==> src/rtl/prbs_ber_pkg.sv <==
// prbs_ber_pkg: shared definitions for the PRBS bit-error-rate engine.
//   ber_state_e : measurement state encoding
//   lfsr_taps   : two-tap feedback mask for each supported polynomial order
//   order_legal : true for the supported LFSR orders
//   LFSR_SEED   : LFSR load value after reset or after an all-zero lockup
//   HIST_DEPTH  : depth of the launched-bit history (max LOOP_DELAY + 1)
package prbs_ber_pkg;

  typedef enum logic [1:0] {
    ST_IDLE = 2'd0,
    ST_RUN  = 2'd1,
    ST_DONE = 2'd2
  } ber_state_e;

  localparam int MAX_ORDER  = 15;
  localparam int HIST_DEPTH = 16;

  localparam logic [MAX_ORDER-1:0] LFSR_SEED = 15'd1;

  // Tap n of the polynomial maps to register bit n-1.
  function automatic logic [MAX_ORDER-1:0] lfsr_taps(input int order);
    case (order)
      7:       lfsr_taps = 15'h0060;  // taps 7,6
      9:       lfsr_taps = 15'h0110;  // taps 9,5
      10:      lfsr_taps = 15'h0240;  // taps 10,7
      15:      lfsr_taps = 15'h6000;  // taps 15,14
      default: lfsr_taps = 15'h0000;
    endcase
  endfunction

  function automatic bit order_legal(input int order);
    return (order == 7) || (order == 9) || (order == 10) || (order == 15);
  endfunction

endpackage

==> src/rtl/bit_rate_divider.sv <==
// bit_rate_divider: free-running 0..DIV-1 counter that produces the bit
// launch and receiver sample clock enables.
//   clk_i    : system clock
//   rst_i    : synchronous active-high reset (counter returns to 0)
//   launch_o : high while the count is 0
//   sample_o : high while the count is SAMPLE_PHASE
module bit_rate_divider #(
  parameter int DIV          = 16,
  parameter int SAMPLE_PHASE = 8
) (
  input  logic clk_i,
  input  logic rst_i,
  output logic launch_o,
  output logic sample_o
);

  localparam int CW = (DIV > 1) ? $clog2(DIV) : 1;

  logic [CW-1:0] cnt_q;

  always_ff @(posedge clk_i) begin
    if (rst_i) begin
      cnt_q <= '0;
    end else if (cnt_q == CW'(DIV - 1)) begin
      cnt_q <= '0;
    end else begin
      cnt_q <= cnt_q + CW'(1);
    end
  end

  assign launch_o = (cnt_q == '0);
  assign sample_o = (cnt_q == CW'(SAMPLE_PHASE));

endmodule

==> src/rtl/prbs_ber_engine.sv <==
// prbs_ber_engine: transmits a PRBS on o_PRBS and measures the bit error
// rate of the looped-back i_ReceivedSignal over one window of bits.
//   CLK              : system clock
//   i_Reset          : synchronous active-high reset
//   i_Start          : one-cycle request to start a measurement
//   i_ReceivedSignal : receiver comparator output, synchronous to CLK
//   o_PRBS           : laser drive bit (LFSR MSB)
//   o_BitTick        : one-cycle pulse when a new bit is launched
//   o_Busy / o_Done  : measurement running / finished
//   o_Error          : one-cycle pulse per counted mismatch
//   o_BitCount       : compared bits, o_ErrorCount: mismatched bits
//   o_Saturated      : sticky, set when either counter saturates
//
// state   | meaning
// IDLE    | no measurement since reset; PRBS still transmitted
// RUN     | pipeline fill, then counting sample points
// DONE    | window complete; counters hold
module prbs_ber_engine
  import prbs_ber_pkg::*;
#(
  parameter int CLK_HZ       = 16000000,
  parameter int BPS          = 1000000,
  parameter int LFSR_ORDER   = 10,
  parameter int SAMPLE_PHASE = (CLK_HZ / BPS) / 2,
  parameter int LOOP_DELAY   = 0,
  parameter int WINDOW_BITS  = (1 << LFSR_ORDER) - 1,
  parameter int CNT_W        = 16
) (
  input  logic             CLK,
  input  logic             i_Reset,
  input  logic             i_Start,
  input  logic             i_ReceivedSignal,
  output logic             o_PRBS,
  output logic             o_BitTick,
  output logic             o_Busy,
  output logic             o_Done,
  output logic             o_Error,
  output logic [CNT_W-1:0] o_BitCount,
  output logic [CNT_W-1:0] o_ErrorCount,
  output logic             o_Saturated
);

  localparam int DIV = CLK_HZ / BPS;

  // A counter narrower than the window is accepted on purpose: it saturates,
  // raises o_Saturated, and the measurement then never completes.
  if (DIV < 4) begin : g_bad_div
    $fatal(1, "prbs_ber_engine: CLK_HZ/BPS must be at least 4");
  end
  if (!order_legal(LFSR_ORDER)) begin : g_bad_order
    $fatal(1, "prbs_ber_engine: LFSR_ORDER must be 7, 9, 10 or 15");
  end
  if (SAMPLE_PHASE < 1 || SAMPLE_PHASE > DIV - 1) begin : g_bad_phase
    $fatal(1, "prbs_ber_engine: SAMPLE_PHASE must be in 1..DIV-1");
  end
  if (LOOP_DELAY < 0 || LOOP_DELAY >= HIST_DEPTH) begin : g_bad_delay
    $fatal(1, "prbs_ber_engine: LOOP_DELAY must be in 0..15");
  end
  if (WINDOW_BITS < 1) begin : g_bad_window
    $fatal(1, "prbs_ber_engine: WINDOW_BITS must be positive");
  end
  if (CNT_W < 1 || CNT_W > 32) begin : g_bad_cntw
    $fatal(1, "prbs_ber_engine: CNT_W must be in 1..32");
  end

  localparam logic [MAX_ORDER-1:0]  TAPS_ALL   = lfsr_taps(LFSR_ORDER);
  localparam logic [LFSR_ORDER-1:0] TAPS       = TAPS_ALL[LFSR_ORDER-1:0];
  localparam logic [LFSR_ORDER-1:0] SEED       = LFSR_SEED[LFSR_ORDER-1:0];
  localparam logic [CNT_W-1:0]      CNT_MAX    = '1;
  localparam logic [CNT_W-1:0]      CNT_ONE    = CNT_W'(1);
  localparam logic [31:0]           WINDOW_END = 32'(WINDOW_BITS);

  logic launch_en, sample_en;

  bit_rate_divider #(
    .DIV          (DIV),
    .SAMPLE_PHASE (SAMPLE_PHASE)
  ) u_div (
    .clk_i    (CLK),
    .rst_i    (i_Reset),
    .launch_o (launch_en),
    .sample_o (sample_en)
  );

  // Transmitter: runs from reset release regardless of the measurement state.
  logic [LFSR_ORDER-1:0] lfsr_q, lfsr_d;
  logic [HIST_DEPTH-1:0] hist_q;   // bit 0 always equals o_PRBS
  logic                  bit_tick_q;

  always_comb begin
    lfsr_d = lfsr_q;
    if (launch_en) begin
      if (lfsr_q == '0) lfsr_d = SEED;
      else              lfsr_d = {lfsr_q[LFSR_ORDER-2:0], ^(lfsr_q & TAPS)};
    end
  end

  always_ff @(posedge CLK) begin
    if (i_Reset) begin
      lfsr_q     <= SEED;
      hist_q     <= '0;
      bit_tick_q <= 1'b0;
    end else begin
      lfsr_q     <= lfsr_d;
      bit_tick_q <= launch_en;
      if (launch_en) hist_q <= (hist_q << 1) | HIST_DEPTH'(lfsr_d[LFSR_ORDER-1]);
    end
  end

  // Receiver / measurement FSM.
  ber_state_e       state_q;
  logic             busy_q, done_q, err_q, sat_q;
  logic [CNT_W-1:0] bit_cnt_q, err_cnt_q;
  logic [4:0]       fill_q;
  logic             mismatch;

  assign mismatch = i_ReceivedSignal != hist_q[LOOP_DELAY];

  always_ff @(posedge CLK) begin
    if (i_Reset) begin
      state_q   <= ST_IDLE;
      busy_q    <= 1'b0;
      done_q    <= 1'b0;
      err_q     <= 1'b0;
      sat_q     <= 1'b0;
      bit_cnt_q <= '0;
      err_cnt_q <= '0;
      fill_q    <= '0;
    end else begin
      err_q <= 1'b0;
      case (state_q)
        ST_IDLE, ST_DONE: begin
          // A sample point coinciding with i_Start is dropped here.
          if (i_Start) begin
            state_q   <= ST_RUN;
            busy_q    <= 1'b1;
            done_q    <= 1'b0;
            sat_q     <= 1'b0;
            bit_cnt_q <= '0;
            err_cnt_q <= '0;
            fill_q    <= '0;
          end
        end
        ST_RUN: begin
          if (32'(bit_cnt_q) == WINDOW_END) begin
            state_q <= ST_DONE;
            busy_q  <= 1'b0;
            done_q  <= 1'b1;
          end else if (sample_en) begin
            // Discard the first LOOP_DELAY+1 samples while the link fills.
            if (fill_q <= 5'(LOOP_DELAY)) begin
              fill_q <= fill_q + 5'd1;
            end else begin
              if (bit_cnt_q != CNT_MAX) bit_cnt_q <= bit_cnt_q + CNT_ONE;
              if (bit_cnt_q == CNT_MAX - CNT_ONE) sat_q <= 1'b1;
              if (mismatch) begin
                err_q <= 1'b1;
                if (err_cnt_q != CNT_MAX) err_cnt_q <= err_cnt_q + CNT_ONE;
                if (err_cnt_q == CNT_MAX - CNT_ONE) sat_q <= 1'b1;
              end
            end
          end
        end
        default: begin
          state_q <= ST_IDLE;
          busy_q  <= 1'b0;
          done_q  <= 1'b0;
        end
      endcase
    end
  end

  assign o_PRBS       = lfsr_q[LFSR_ORDER-1];
  assign o_BitTick    = bit_tick_q;
  assign o_Busy       = busy_q;
  assign o_Done       = done_q;
  assign o_Error      = err_q;
  assign o_BitCount   = bit_cnt_q;
  assign o_ErrorCount = err_cnt_q;
  assign o_Saturated  = sat_q;

endmodule
==> config.mk <==
export PLATFORM = ihp-sg13g2
export DESIGN_NAME = prbs_ber_engine
export DESIGN_NICKNAME = d
export VERILOG_FILES = /design/src/rtl/prbs_ber_pkg.sv /design/src/rtl/bit_rate_divider.sv /design/src/rtl/prbs_ber_engine.sv
export SDC_FILE = /design/constraint.sdc
export NUM_CORES = 1
export LEC_CHECK = 0
export BUFFER_PORTS_ARGS = -buffer_cell sg13g2_buf_1
export CORE_UTILIZATION = 30
export DETAILED_ROUTE_END_ITERATION = 8
export PLACE_DENSITY = 0.58
export SETUP_SLACK_MARGIN = 0.1
export SLEW_MARGIN = 40
export SYNTH_ARGS = -nofsm -noshare
export SYNTH_HDL_FRONTEND = slang
export SYNTH_HIERARCHICAL = 1
export SYNTH_SLANG_ARGS = --single-unit
export TNS_END_PERCENT = 10
==> constraint.sdc <==
create_clock -name CLK -period 1.5 [get_ports CLK]
set_input_delay 0.075 -clock CLK [delete_from_list [all_inputs] [get_ports CLK]]
set_output_delay 0.075 -clock CLK [all_outputs]
set_load 0.02 [all_outputs]
Word level (Yosys, flattened, before mapping). Cells that the tools add are included.

Bits in registers: 59. Bits of input ports: 4. Output and inout bits: 38.

Add/sub/neg operators: 4. $lt $le $gt $ge: 1. Eq/ne operators: 19. Muxes and demuxes: 36. Bitwise operators: 3. Reduce and logical (&&, ||, !) cells: 13.

Operator list (number): $mux 16 (10); $pmux 16 s2 (2); $add 16x1->16 const B (2); $eq 16x16->1 const B (2); $ne 16x16->1 const B (2); $mux 10 (2); $mux 5 (4); $ne 2x2->1 const B (9); $eq 16x10->1 const B (1); $mux 1 (11); $logic_not 10->1 (1); $pmux 5 s2 (1); $reduce_and 5->1 (2); $reduce_xor 10->1 (1); $eq 4x4->1 const B (2); $reduce_and 7->1 (1); $pmux 1 s2 (3); $reduce_and 6->1 (1); $add 5x1->5 const B (1); $le 5x1->1 const B (1); $reduce_or 5->1 (1); $add 4x1->4 const B (1); $logic_not 4->1 (1); $mux 2 (2); other kinds (10) (12).

Longest topological paths before layout. Gate-level depths: netlist of run 1.

Depth after elaboration: 8. Mapped depth: 8. Depth with buffers taken out: 7.

Modules after synthesis. The synthesis of run 1 kept the hierarchy.

By module, submodules not included: prbs_ber_engine (times used 1, cells an instance 337, area each 5301.6 um^2, sequential area each 2596.4 um^2); bit_rate_divider (times used 1, cells an instance 17, area each 319.3 um^2, sequential area each 196.0 um^2).

Worst setup path before layout of run 1. Ideal clock, no wire load.

Path kind: flip-flop to flip-flop. Start: register bit_cnt_q[2] (netlist: o_BitCount[2]). End: register bit_cnt_q[5] (netlist: o_BitCount[5]). Arrival time: 1198 ps. Data required time: 1378 ps. Path slack: 180 ps. Stages on the path, launching flop included: 7. Clock period less this slack: 1320 ps. Cell sequence: dfrbpq_1 -> nand4_1 -> nor4_2 -> o21ai_1 -> and2_1 -> nand3_1 -> mux2_1.

Word-level cells in the longest chain between the ends: 6. Elaborated cells between the ends (all ways): 11. Those cells by class: 1 x add/sub; 4 x eq/ne; 5 x mux; 1 x reduce/logical.

RTL lines: from (decl) (RTL line prbs_ber_engine.sv:113) `logic [CNT_W-1:0] bit_cnt_q, err_cnt_q;`; from (signal assigned) (RTL line prbs_ber_engine.sv:154) `if (bit_cnt_q != CNT_MAX) bit_cnt_q <= bit_cnt_q + CNT_ONE;`; $add 16x1->16 (RTL line prbs_ber_engine.sv:154); $mux 16 (RTL line prbs_ber_engine.sv:154); $mux 16 (RTL line prbs_ber_engine.sv:151) `if (fill_q <= 5'(LOOP_DELAY)) begin`; $mux 16 (RTL line prbs_ber_engine.sv:149) `end else if (sample_en) begin`; $mux 16 (RTL line prbs_ber_engine.sv:145) `if (32'(bit_cnt_q) == WINDOW_END) begin`; $pmux 16 s2 (RTL line prbs_ber_engine.sv:131) `case (state_q)`.

Parallel ways exist; a longest one is shown, timed or not. The select of a mux whose other input is x is not followed. A chain may end at the register's enable or synchronous reset.

Worst setup path in the final report of run 1.
Start: register err_cnt_q[2] (netlist: o_ErrorCount[2]). End: register err_cnt_q[9] (netlist: o_ErrorCount[9]).

Word-level cells in the longest chain between the ends: 7. Elaborated cells between the ends (all ways): 10. Those cells by class: 1 x add/sub; 2 x eq/ne; 6 x mux; 1 x reduce/logical.

RTL lines: from (decl) (RTL line prbs_ber_engine.sv:113); from (signal assigned) (RTL line prbs_ber_engine.sv:158) `if (err_cnt_q != CNT_MAX) err_cnt_q <= err_cnt_q + CNT_ONE;`; $add 16x1->16 (RTL line prbs_ber_engine.sv:158); $mux 16 (RTL line prbs_ber_engine.sv:158); $mux 16 (RTL line prbs_ber_engine.sv:156) `if (mismatch) begin`; $mux 16 (RTL line prbs_ber_engine.sv:151); $mux 16 (RTL line prbs_ber_engine.sv:149); $mux 16 (RTL line prbs_ber_engine.sv:145); $pmux 16 s2 (RTL line prbs_ber_engine.sv:131).

Parallel ways exist; a longest one is shown, timed or not. The select of a mux whose other input is x is not followed.

==> impl_results.md, run 1 <==
* Power Total at 3.63 mW
* Critical path peak fanout at 8
* Startpoint types: flip-flop
* Core region area at about 18000 µm²
* CTS root buf: buf_4
* Vias per std cell at 5.61
* Crit-path cells: nand4_1 -> buf_4 -> or4_1 -> a21oi_1 -> nand2b_2 -> buf_1 -> o21ai_1 -> a21oi_1
* Total CTS buffers at 17
* Rows at 35
* Syn-to-layout area delta at 25.9%
* Post-synth top area share at 49.7%
* DIE WIDTH at approximately 170 µm
* Maximum level of the CTS H-tree at 4
* CTS tree: built
* Max-fanout violation count at 1
* Post-layout min period at 1.33 ns
* Share of layout cells above drive strength 1 at 8.45%
* Wire per inst at approximately 22 µm
* Final hold violations at 0
* Cell family with most CP delay: simple AND/OR/NAND/NOR gates
* Crit path DAT at 1.54 ns
* F_max at ~750 MHz
* Max incr delay on CP at 0.21 ns
* ANT nets after route at 0
* Power Density at 513 nW/µm²
* Fin util at 39.2%
* CTS clk-pin slew, worst paths at 0.03 ns
* Min Hold Slack at about 0.041 ns
* Pins Over Slew Limit at 0
* Yosys cell types at 37
* Metal2 WL at 6190 µm
* Total gr overflow at 0
* Synthesized area at about 5600 µm²
* Setup Skew at 0.00369 ns
* Number of global-route vias before repair at 2867
* Maxcap violations at 0
* Post-DP Area at 6490 µm²
* Place WS at roughly 0.035 ns
* Crit end category: flip-flop
* Final net count at 508
* Leakage at 700 nW
* Metal3 wire len at ~5000 µm
* Drt first pass iters at 4
* DIE AREA at about 30000 µm²
* Gr usage total at 5.52%
* Setup_tns at 0 ns
* Most used cell along the critical path: a21oi_1
* Worst Path Required at 1.71 ns
* RSZ-0062 raised after global routing: yes
* Most used cells in the layout excluding fill and tap cells: buf_1 (77), tiehi (57), dfrbpq_1 (52)
* Via count of the routed design at about 2.9k
* Metal4 Routed Length at 233 µm
* Fin cells at 509
* Hold Crit Class: input pin to flip-flop
* Global-route wire length before repair at 18300 µm
* Synth area leader: dfrbpq_1
* Violated checks: fanout limit
* Post-DP HPWL at approximately 8700 µm
* Slowest cell on the critical path: dfrbpq_1
* Status: finished with violations
* Largest net degree at the start of global routing at 17
* Antenna violations before repair at 0
* Buf/Inv on CP at 2
* Worst vdd ir at around 0.0028 V
* Commonest non-fill, non-tap cell in the layout: buf_1
* Sequential share of the synthesized area at between 40% and 50%
* Setup violators final at 0
* Die Height at 172 µm
* Predominant post-synthesis flop cell: dfrbpq_1
* Largest cells by area after synthesis: dfrbpq_1 (50%), a21oi_1 (6.6%), o21ai_1 (4.8%)
* Worst Slack Setup Final at 0.169 ns
* Inst Count DP at 475
* WL final at 11300 µm
* I/O Pins at 42
* Buffers on Ports at between 40 and 50
* Clock Path Buffers at 2
* YS warnings at 4
* Synth Register Bits at 57
* Fin area at 7080 µm²
* Antenna diodes at 0
* Slew at the pin closest to its max-slew limit at around 0.44 ns
* Clk Latency, worst-skew pair at 0.33 ns
* N_taps at 0
* Share of the clock period used by the worst path at 88.7%
* DR iter-0 viols at approximately 170
* Max layer used: Metal4
* CTS Sinks at 57
* Starting Density at 31.2%
* Critical path class: flip-flop to flip-flop
* Placer congestion estimate at 0.459
* Avg Cell Area, Syn at about 16 µm²
* Slew headroom at 82.6%
* DRC viols at 0
* Mapped Cells at 354
-- cell families (layout without fill, tap and decap cells) --
logic type      count (synthesis)  count (layout)  share of synthesized area (%)
xor+xnor                        9               9                           2.32
buf+inv                        28             128                           3.58
simple gates                  178             178                           30.4
flops                          57              57                           49.7
other cells                     2              57                          0.258
mux                             2               2                          0.646
compound gates                 78              78                           13.1
-- registers in the layout, summed over array words and instances (netlist names), 2 cells and up --
signal        flops
fill_q            5
lfsr_q           10
o_BitCount       16
u_div/cnt_q       4
o_ErrorCount     16
state_q           2
-- tightest hold or removal path, cell delays in order --
cell and delay (ns):
buf_1 0.08, nand2_1 0.10, a21oi_1 0.08
-- power by group --
part	internal (mW)	switching (mW)	total [mW]
Combinational	0.0906	0.151	0.242
Sequential	2.09	0.0175	2.11
Clock	0.816	0.467	1.28
-- what timing repair did --
item,CTS,global route
hold buffers,1,0
resized for setup,3,7
setup endpoints to repair,24,34
endpoints found under the hold margin,1,0
cloned,0,0
pin swaps,3,7
setup buffers,3,6
-- synth_stat cells, types with 5 or more instances --
| cell | number |
|---|---|
| a21oi_1 | 41 |
| and2_1 | 12 |
| and4_1 | 5 |
| buf_1 | 8 |
| dfrbpq_1 | 57 |
| inv_1 | 16 |
| nand2_1 | 26 |
| nand2b_1 | 21 |
| nand3_1 | 18 |
| nand4_1 | 18 |
| nor2_1 | 29 |
| nor2b_1 | 6 |
| nor3_1 | 6 |
| nor4_1 | 9 |
| o21ai_1 | 30 |
| or4_1 | 6 |
| xor2_1 | 7 |
-- metal layers --
layer	vias up	global-route usage (%)
Metal4	0	0.108
Metal1	1561	-
Metal5	-	0
Metal2	1259	14.0
Metal3	38	8.58
-- path summary, 6_finish.rpt --
check	from	endpoint	slack, ns	depth (start not counted)
hold reg to reg	fill_q[2]	fill_q[2]	0.28	1
setup reg to reg	o_ErrorCount[2]	o_ErrorCount[9]	0.17	8
setup / recovery	o_ErrorCount[2]	o_ErrorCount[9]	0.17	8
hold / removal	i_Start	state_q[0]	0.04	3
-- area by class of cell --
type / count / area, µm²
clock inverters: 7 / 38.1
inverters: 16 / 87.1
repair buffers: 88 / 708
fillers: 1200 / 11000
clock buffers: 17 / 392
multi-input cells: 267 / 2640
flip-flops and latches: 57 / 2800
tie cells: 57 / 414
No activity file was read; power rests on OpenSTA's default activity.
==> run 2, diff against run 1 <==
--- a/config.mk
+++ b/config.mk
@@ -8,9 +8,8 @@
 export BUFFER_PORTS_ARGS = -buffer_cell sg13g2_buf_1
 export CORE_UTILIZATION = 30
 export DETAILED_ROUTE_END_ITERATION = 8
-export PLACE_DENSITY = 0.58
 export SETUP_SLACK_MARGIN = 0.1
-export SLEW_MARGIN = 40
+export SLEW_MARGIN = 20
 export SYNTH_ARGS = -nofsm -noshare
 export SYNTH_HDL_FRONTEND = slang
 export SYNTH_HIERARCHICAL = 1
==> impl_results.md, run 2 (same netlist as run 1, synthesis figures left out) <==
* Net Switching at 631 µW (-0.80%)
* WL final at 11800 µm (+3.7%)
* Clock network fraction of total power at 35.2% (about the same)
* CTS root buf: buf_4
* Max-fanout violation count at 1 (unchanged)
* Min Hold Slack at 0.0468 ns (+0.00604 ns)
* Starting Density at 31.2% (unchanged)
* Comb pwr share at 6.8% (about the same)
* CTS Sinks at 57 (unchanged)
* Leakage at 698 nW (-0.32%)
* Critical path class: flip-flop to flip-flop
* RSZ-0062 raised after global routing: yes
* CTS clk-pin slew, worst paths at 0.03 ns (about the same)
* Slew at the pin closest to its max-slew limit at 0.301 ns (-0.134 ns)
* Final hold violations at 0 (unchanged)
* Number of global-route vias before repair at 2968 (+3.5%)
* ANT nets after route at 0 (unchanged)
* Worst Slack Setup Final at 0.145 ns (-0.0238 ns)
* Total CTS buffers at 17 (unchanged)
* Slew headroom at 88.0% (+5.3 points)
* Setup Skew at 0.00434 ns (+0.000651 ns)
* DIE WIDTH at 172 µm (unchanged)
* Status: finished with violations
* Total gr overflow at 0 (unchanged)
* Rows at 35 (unchanged)
* Pins Over Slew Limit at 0 (unchanged)
* Share of layout cells above drive strength 1 at 8.14% (-0.31 points)
* Share of the clock period used by the worst path at 90.3% (+1.6 points)
* Final net count at 515 (+1.4%)
* Flop-to-flop setup slack at 0.15 ns (-0.02 ns)
* DRC viols at 0 (unchanged)
* Pint at 3.00 mW (+0.15%)
* F_max at 738 MHz (-1.8%)
* Post-DP HPWL at 8980 µm (+2.9%)
* Clk Latency, worst-skew pair at 0.33 ns (about the same)
* Drt first pass iters at 4 (unchanged)
* N_taps at 0 (unchanged)
* Gr usage total at 5.63% (+0.10 points)
* Worst vdd ir at 0.00319 V (+12%)
* Post-layout min period at 1.35 ns (+0.0238 ns)
* Fin cells at 516 (+1.4%)
* Setup_tns at 0 ns (unchanged)
* Syn-to-layout area delta at 26.8%
* Post-DP Area at 6500 µm² (+0.11%)
* Core region area at 18000 µm² (unchanged)
* I/O Pins at 42 (unchanged)
* Most used cells in the layout excluding fill and tap cells: buf_1 (83), tiehi (57), dfrbpq_1 (56)
* Clock Path Buffers at 2 (unchanged)
* Placer congestion estimate at 0.456 (-0.74%)
* Maxcap violations at 0 (unchanged)
* Antenna violations before repair at 0 (unchanged)
* Maximum level of the CTS H-tree at 4 (unchanged)
* Commonest non-fill, non-tap cell in the layout: buf_1
* Share of power burned in registers at 58.0% (about the same)
* Crit end category: flip-flop
* Vias per std cell at 5.71 (+1.6%)
* Largest net degree at the start of global routing at 17 (unchanged)
* Buffers on Ports at 41 (unchanged)
* Switching Share at 17.4% (-0.14 points)
* Fin area at 7130 µm² (+0.69%)
* Place WS at 0.0251 ns (-0.00954 ns)
* Startpoint types: flip-flop
* Via count of the routed design at 2945 (+3.0%)
* Power Density at 510 nW/µm² (-0.71%)
* CTS tree: built
* Crit path DAT at 1.55 ns (about the same)
* Setup violators final at 0 (unchanged)
* DR iter-0 viols at 242 (+42%)
* Global-route wire length before repair at 18500 µm (+1.2%)
* Hold Crit Class: input pin to flip-flop
* DIE AREA at 29500 µm² (unchanged)
* Worst Path Required at 1.70 ns (about the same)
* Inst Count DP at 476 (+0.21%)
* Die Height at 172 µm (unchanged)
* Violated checks: fanout limit
* Wire per inst at 22.8 µm (+2.3%)
* Critical path peak fanout at 8 (unchanged)
* Antenna diodes at 0 (unchanged)
-- run 2: cell type report --
class | count | area (µm²)
Clock inverter | 7 | 38.1
Fill cell | 1192 | 10900
Tie cell | 57 | 414
Sequential cell | 57 | 2790
Multi-Input combinational cell | 267 | 2650
Timing Repair Buffer | 95 | 749
Clock buffer | 17 | 392
Inverter | 16 | 87.1
-- run 2: path summary, 6_finish.rpt --
path,end,startpoint,cells after the start
min reg2reg,fill_q[2],fill_q[2],1
max reg2reg,o_ErrorCount[15],o_ErrorCount[7],8
min,state_q[0],i_Start,3
max,o_ErrorCount[15],o_ErrorCount[7],8
-- run 2: layer usage --
layer	GRT usage, %	up-vias	wire (µm)
Metal5	0	-	0
Metal4	0	0	480
Metal2	14.7	1307	6450
Metal1	-	1573	-
Metal3	8.46	65	4820
-- run 2: critical path, cell delays in order (launching register included) --
cell and delay [ns]:
dfrbpq_1 0.23, nand4_1 0.13, buf_4 0.12, or4_1 0.22, a21oi_1 0.12, nand2b_2 0.17, buf_1 0.10, a21oi_1 0.04
o21ai_1 0.10
-- run 2: timing repair --
item                                    4_1_cts  5_1_grt
endpoints found under the setup margin       24       36
hold buffers                                  1        0
setup buffers                                 3       12
pin swaps                                     1        6
cloned                                        0        0
endpoints found under the hold margin         2        0
gates resized for setup                       2        8
-- run 2: power groups by stage --
stage	Sequential [mW]	Combinational, mW	Clock (mW)
2_1_floorplan	2.13	0.164	0
3_3_place_gp	2.12	0.228	0
3_5_place_dp	2.13	0.232	0
4_1_cts	2.11	0.238	1.31
5_1_grt	2.11	0.278	1.39
6_report	2.11	0.246	1.28
-- run 2: metrics by stage --
stage	util (%)	power [mW]
final	39.5	3.63
after global routing	39.5	3.78
after CTS	38.7	3.66
after detailed placement	36.0	2.36
after global placement	36.0	2.35
after floorplan	-	2.29
==> run 3, diff against run 2 <==
--- a/config.mk
+++ b/config.mk
@@ -6,12 +6,12 @@
 export NUM_CORES = 1
 export LEC_CHECK = 0
 export BUFFER_PORTS_ARGS = -buffer_cell sg13g2_buf_1
+export CORE_ASPECT_RATIO = 1.25
 export CORE_UTILIZATION = 30
 export DETAILED_ROUTE_END_ITERATION = 8
 export SETUP_SLACK_MARGIN = 0.1
 export SLEW_MARGIN = 20
 export SYNTH_ARGS = -nofsm -noshare
 export SYNTH_HDL_FRONTEND = slang
-export SYNTH_HIERARCHICAL = 1
 export SYNTH_SLANG_ARGS = --single-unit
 export TNS_END_PERCENT = 10
==> impl_results.md, run 3 <==
* Status: finished with violations
* Violated checks: fanout limit
* Final hold violations at 0 (unchanged)
* Post-layout min period at 1.39 ns (+0.0307 ns)
* Clock Path Buffers at 2 (unchanged)
* Total gr overflow at 0 (unchanged)
* Setup_tns at 0 ns (unchanged)
* Hold Crit Class: input pin to flip-flop
* Crit path DAT at 1.56 ns (about the same)
* Clk Latency, worst-skew pair at 0.29 ns (-0.04 ns)
* Post-DP HPWL at 8590 µm (-4.3%)
* Core region area at 17500 µm² (-2.7%)
* Share of the clock period used by the worst path at 92.3% (+2.0 points)
* Syn-to-layout area delta at 35.8%
* DRC viols at 0 (unchanged)
* Synth Register Bits at 57 (unchanged)
* Inst Count DP at 458 (-3.8%)
* Wire per inst at 21.8 µm (-4.2%)
* Placer congestion estimate at 0.487 (+6.8%)
* CTS clk-pin slew, worst paths at 0.03 ns (about the same)
* Worst Path Required at 1.67 ns (-0.03 ns)
* Slew headroom at 88.6% (+0.61 points)
* ANT nets after route at 0 (unchanged)
* Largest cells by area after synthesis: dfrbpq_1 (52%), a21oi_1 (6.9%), nand2_1 (5.1%)
* Total CTS buffers at 17 (unchanged)
* Maxcap violations at 0 (unchanged)
* Slew at the pin closest to its max-slew limit at 0.286 ns (-0.0153 ns)
* Setup violators final at 0 (unchanged)
* Sequential share of the synthesized area at 52.1% (+2.4 points)
* Antenna diodes at 0 (unchanged)
* Mapped Cells at 331 (-6.5%)
* Drt first pass iters at 4 (unchanged)
* Top-count cell post-synth: dfrbpq_1
* Cells on worst reg2reg path at 7 (-1)
* Yosys cell types at 34 (-8.1%)
* YS warnings at 1 (-3)
* Vias per std cell at 5.46 (-4.3%)
* Synth area leader: dfrbpq_1
* DR iter-0 viols at 148 (-39%)
* F_max at 722 MHz (-2.2%)
* CTS Sinks at 57 (unchanged)
* Fin cells at 504 (-2.3%)
* Number of global-route vias before repair at 2743 (-7.6%)
* Hold Path Cell Cnt at 4 (+1)
* DIE AREA at 28500 µm² (-3.5%)
* WL final at 11000 µm (-6.4%)
* Setup Skew at 0.00804 ns (+0.00370 ns)
* I/O Pins at 42 (unchanged)
* Commonest non-fill, non-tap cell in the layout: buf_1
* Antenna violations before repair at 0 (unchanged)
* Synthesized area at 5360 µm² (-4.6%)
* # fillers at 1084 (-9.1%)
* Global-route wire length before repair at 17600 µm (-5.0%)
* RSZ-0062 raised after global routing: yes
* Crit end category: flip-flop
* Maximum level of the CTS H-tree at 4 (unchanged)
* Post-synth top area share at 52.1% (+2.4 points)
* Gr usage total at 5.55% (-0.076 points)
* Final net count at 503 (-2.3%)
* Min Hold Slack at 0.0376 ns (-0.00922 ns)
* Worst vdd ir at 0.00765 V (+140%)
* Buffers on Ports at 41 (unchanged)
* Largest net degree at the start of global routing at 17 (unchanged)
* Power Density at 615 nW/µm² (+21%)
* Critical path class: flip-flop to flip-flop
* CTS root buf: buf_8
* Pins Over Slew Limit at 0 (unchanged)
* DIE WIDTH at 155 µm (-10%)
* Startpoint types: flip-flop
* Via count of the routed design at 2753 (-6.5%)
* Share of layout cells above drive strength 1 at 8.33% (+0.19 points)
* N_taps at 0 (unchanged)
* Rows at 39 (+11%)
* Die Height at 184 µm (+7.3%)
* Leakage at 678 nW (-2.8%)
* Max-fanout violation count at 1 (unchanged)
* Predominant post-synthesis flop cell: dfrbpq_1
* Critical path peak fanout at 6 (-2)
* Most frequent cells after synthesis: dfrbpq_1 (57), a21oi_1 (41), nand2_1 (38)
* Starting Density at 30.5% (-0.63 points)
* Avg Cell Area, Syn at 16.2 µm² (+2.0%)
* CTS tree: built
* Most used cells in the layout excluding fill and tap cells: buf_1 (94), tiehi (57), dfrbpq_1 (54)
run 3: cell count changes in the layout (fill, tap and decap cells not counted), moves of 4 or more:
cell      change
buf_1        +11
buf_16       +16
buf_8        -15
inv_1         +5
mux2_1        +4
nand2_1      +10
nand2b_1     -14
o21ai_1       -8
or2_1         -4
or4_1         -4
run 3: logic make-up after synthesis:
family,Yosys count,synth area share (%)
xor gates and xnor gates,9,2.44
and+or+nand+nor,155,26.4
muxes,6,2.03
buffers and inverters,32,4.33
DFF,57,52.1
AOI/OAI and AO/OA,71,12.6
other,1,0.135
run 3: path summary, 6_finish.rpt:
| kind | startpoint | to | slack, ns |
|---|---|---|---|
| setup / recovery | o_BitCount[11] | o_BitCount[9] | 0.11 |
| hold / removal | i_Start | state_q[1] | 0.04 |
| setup reg to reg | o_BitCount[11] | o_BitCount[9] | 0.11 |
| hold reg to reg | fill_q[4] | fill_q[4] | 0.28 |
run 3: cell type report:
type	count	area, µm²	area share [%]
tie cells	57	414	5.68
repair buffers	104	800	11.0
clock buffers	17	749	10.3
clock inverters	7	38.1	0.523
inverters	21	114	1.57
flip-flops and latches	57	2800	38.4
multi-input cells	241	2370	32.5
run 3: repair_timing:
item / 4_1_cts / 5_1_grt
gates resized for setup: 0 / 12
gates cloned: 0 / 0
setup buffers: 4 / 17
setup endpoints to repair: 22 / 33
hold endpoints to repair: 1 / 0
pin swaps: 2 / 15
hold buffers: 1 / 0
run 3: report_power, final:
| part | internal, mW | switching [mW] | total, mW |
|---|---|---|---|
| logic | 0.0639 | 0.122 | 0.186 |
| clock network | 1.61 | 0.580 | 2.19 |
| registers | 2.09 | 0.0135 | 2.11 |
| total | 3.76 | 0.716 | 4.48 |
run 3: stage by stage:
step                power [mW]  area [µm²]  utilization (%)  setup WS, ns
floorplan                 2.24        5770                -         0.101
global placement          2.29        6240             35.6        0.0860
detailed placement        2.29        6240             35.6        0.0353
CTS                       4.51        7080             40.4        0.0723
global route              4.64        7280             41.5       0.00585
finish                    4.48        7280             41.5         0.115
run 3: worst max-delay path: stages (launching register included):
cell and delay, ns:
dfrbpq_1 0.17, or4_1 0.22, nor4_2 0.20, a221oi_1 0.14
buf_2 0.13, a21o_2 0.16, nand3_1 0.07, mux2_1 0.16
run 3: routing by layer:
| layer | wire (µm) | GRT usage, % |
|---|---|---|
| Metal5 | 0 | 0 |
| Metal4 | 388 | 0 |
| Metal3 | 4600 | 8.39 |
| Metal2 | 6020 | 14.5 |
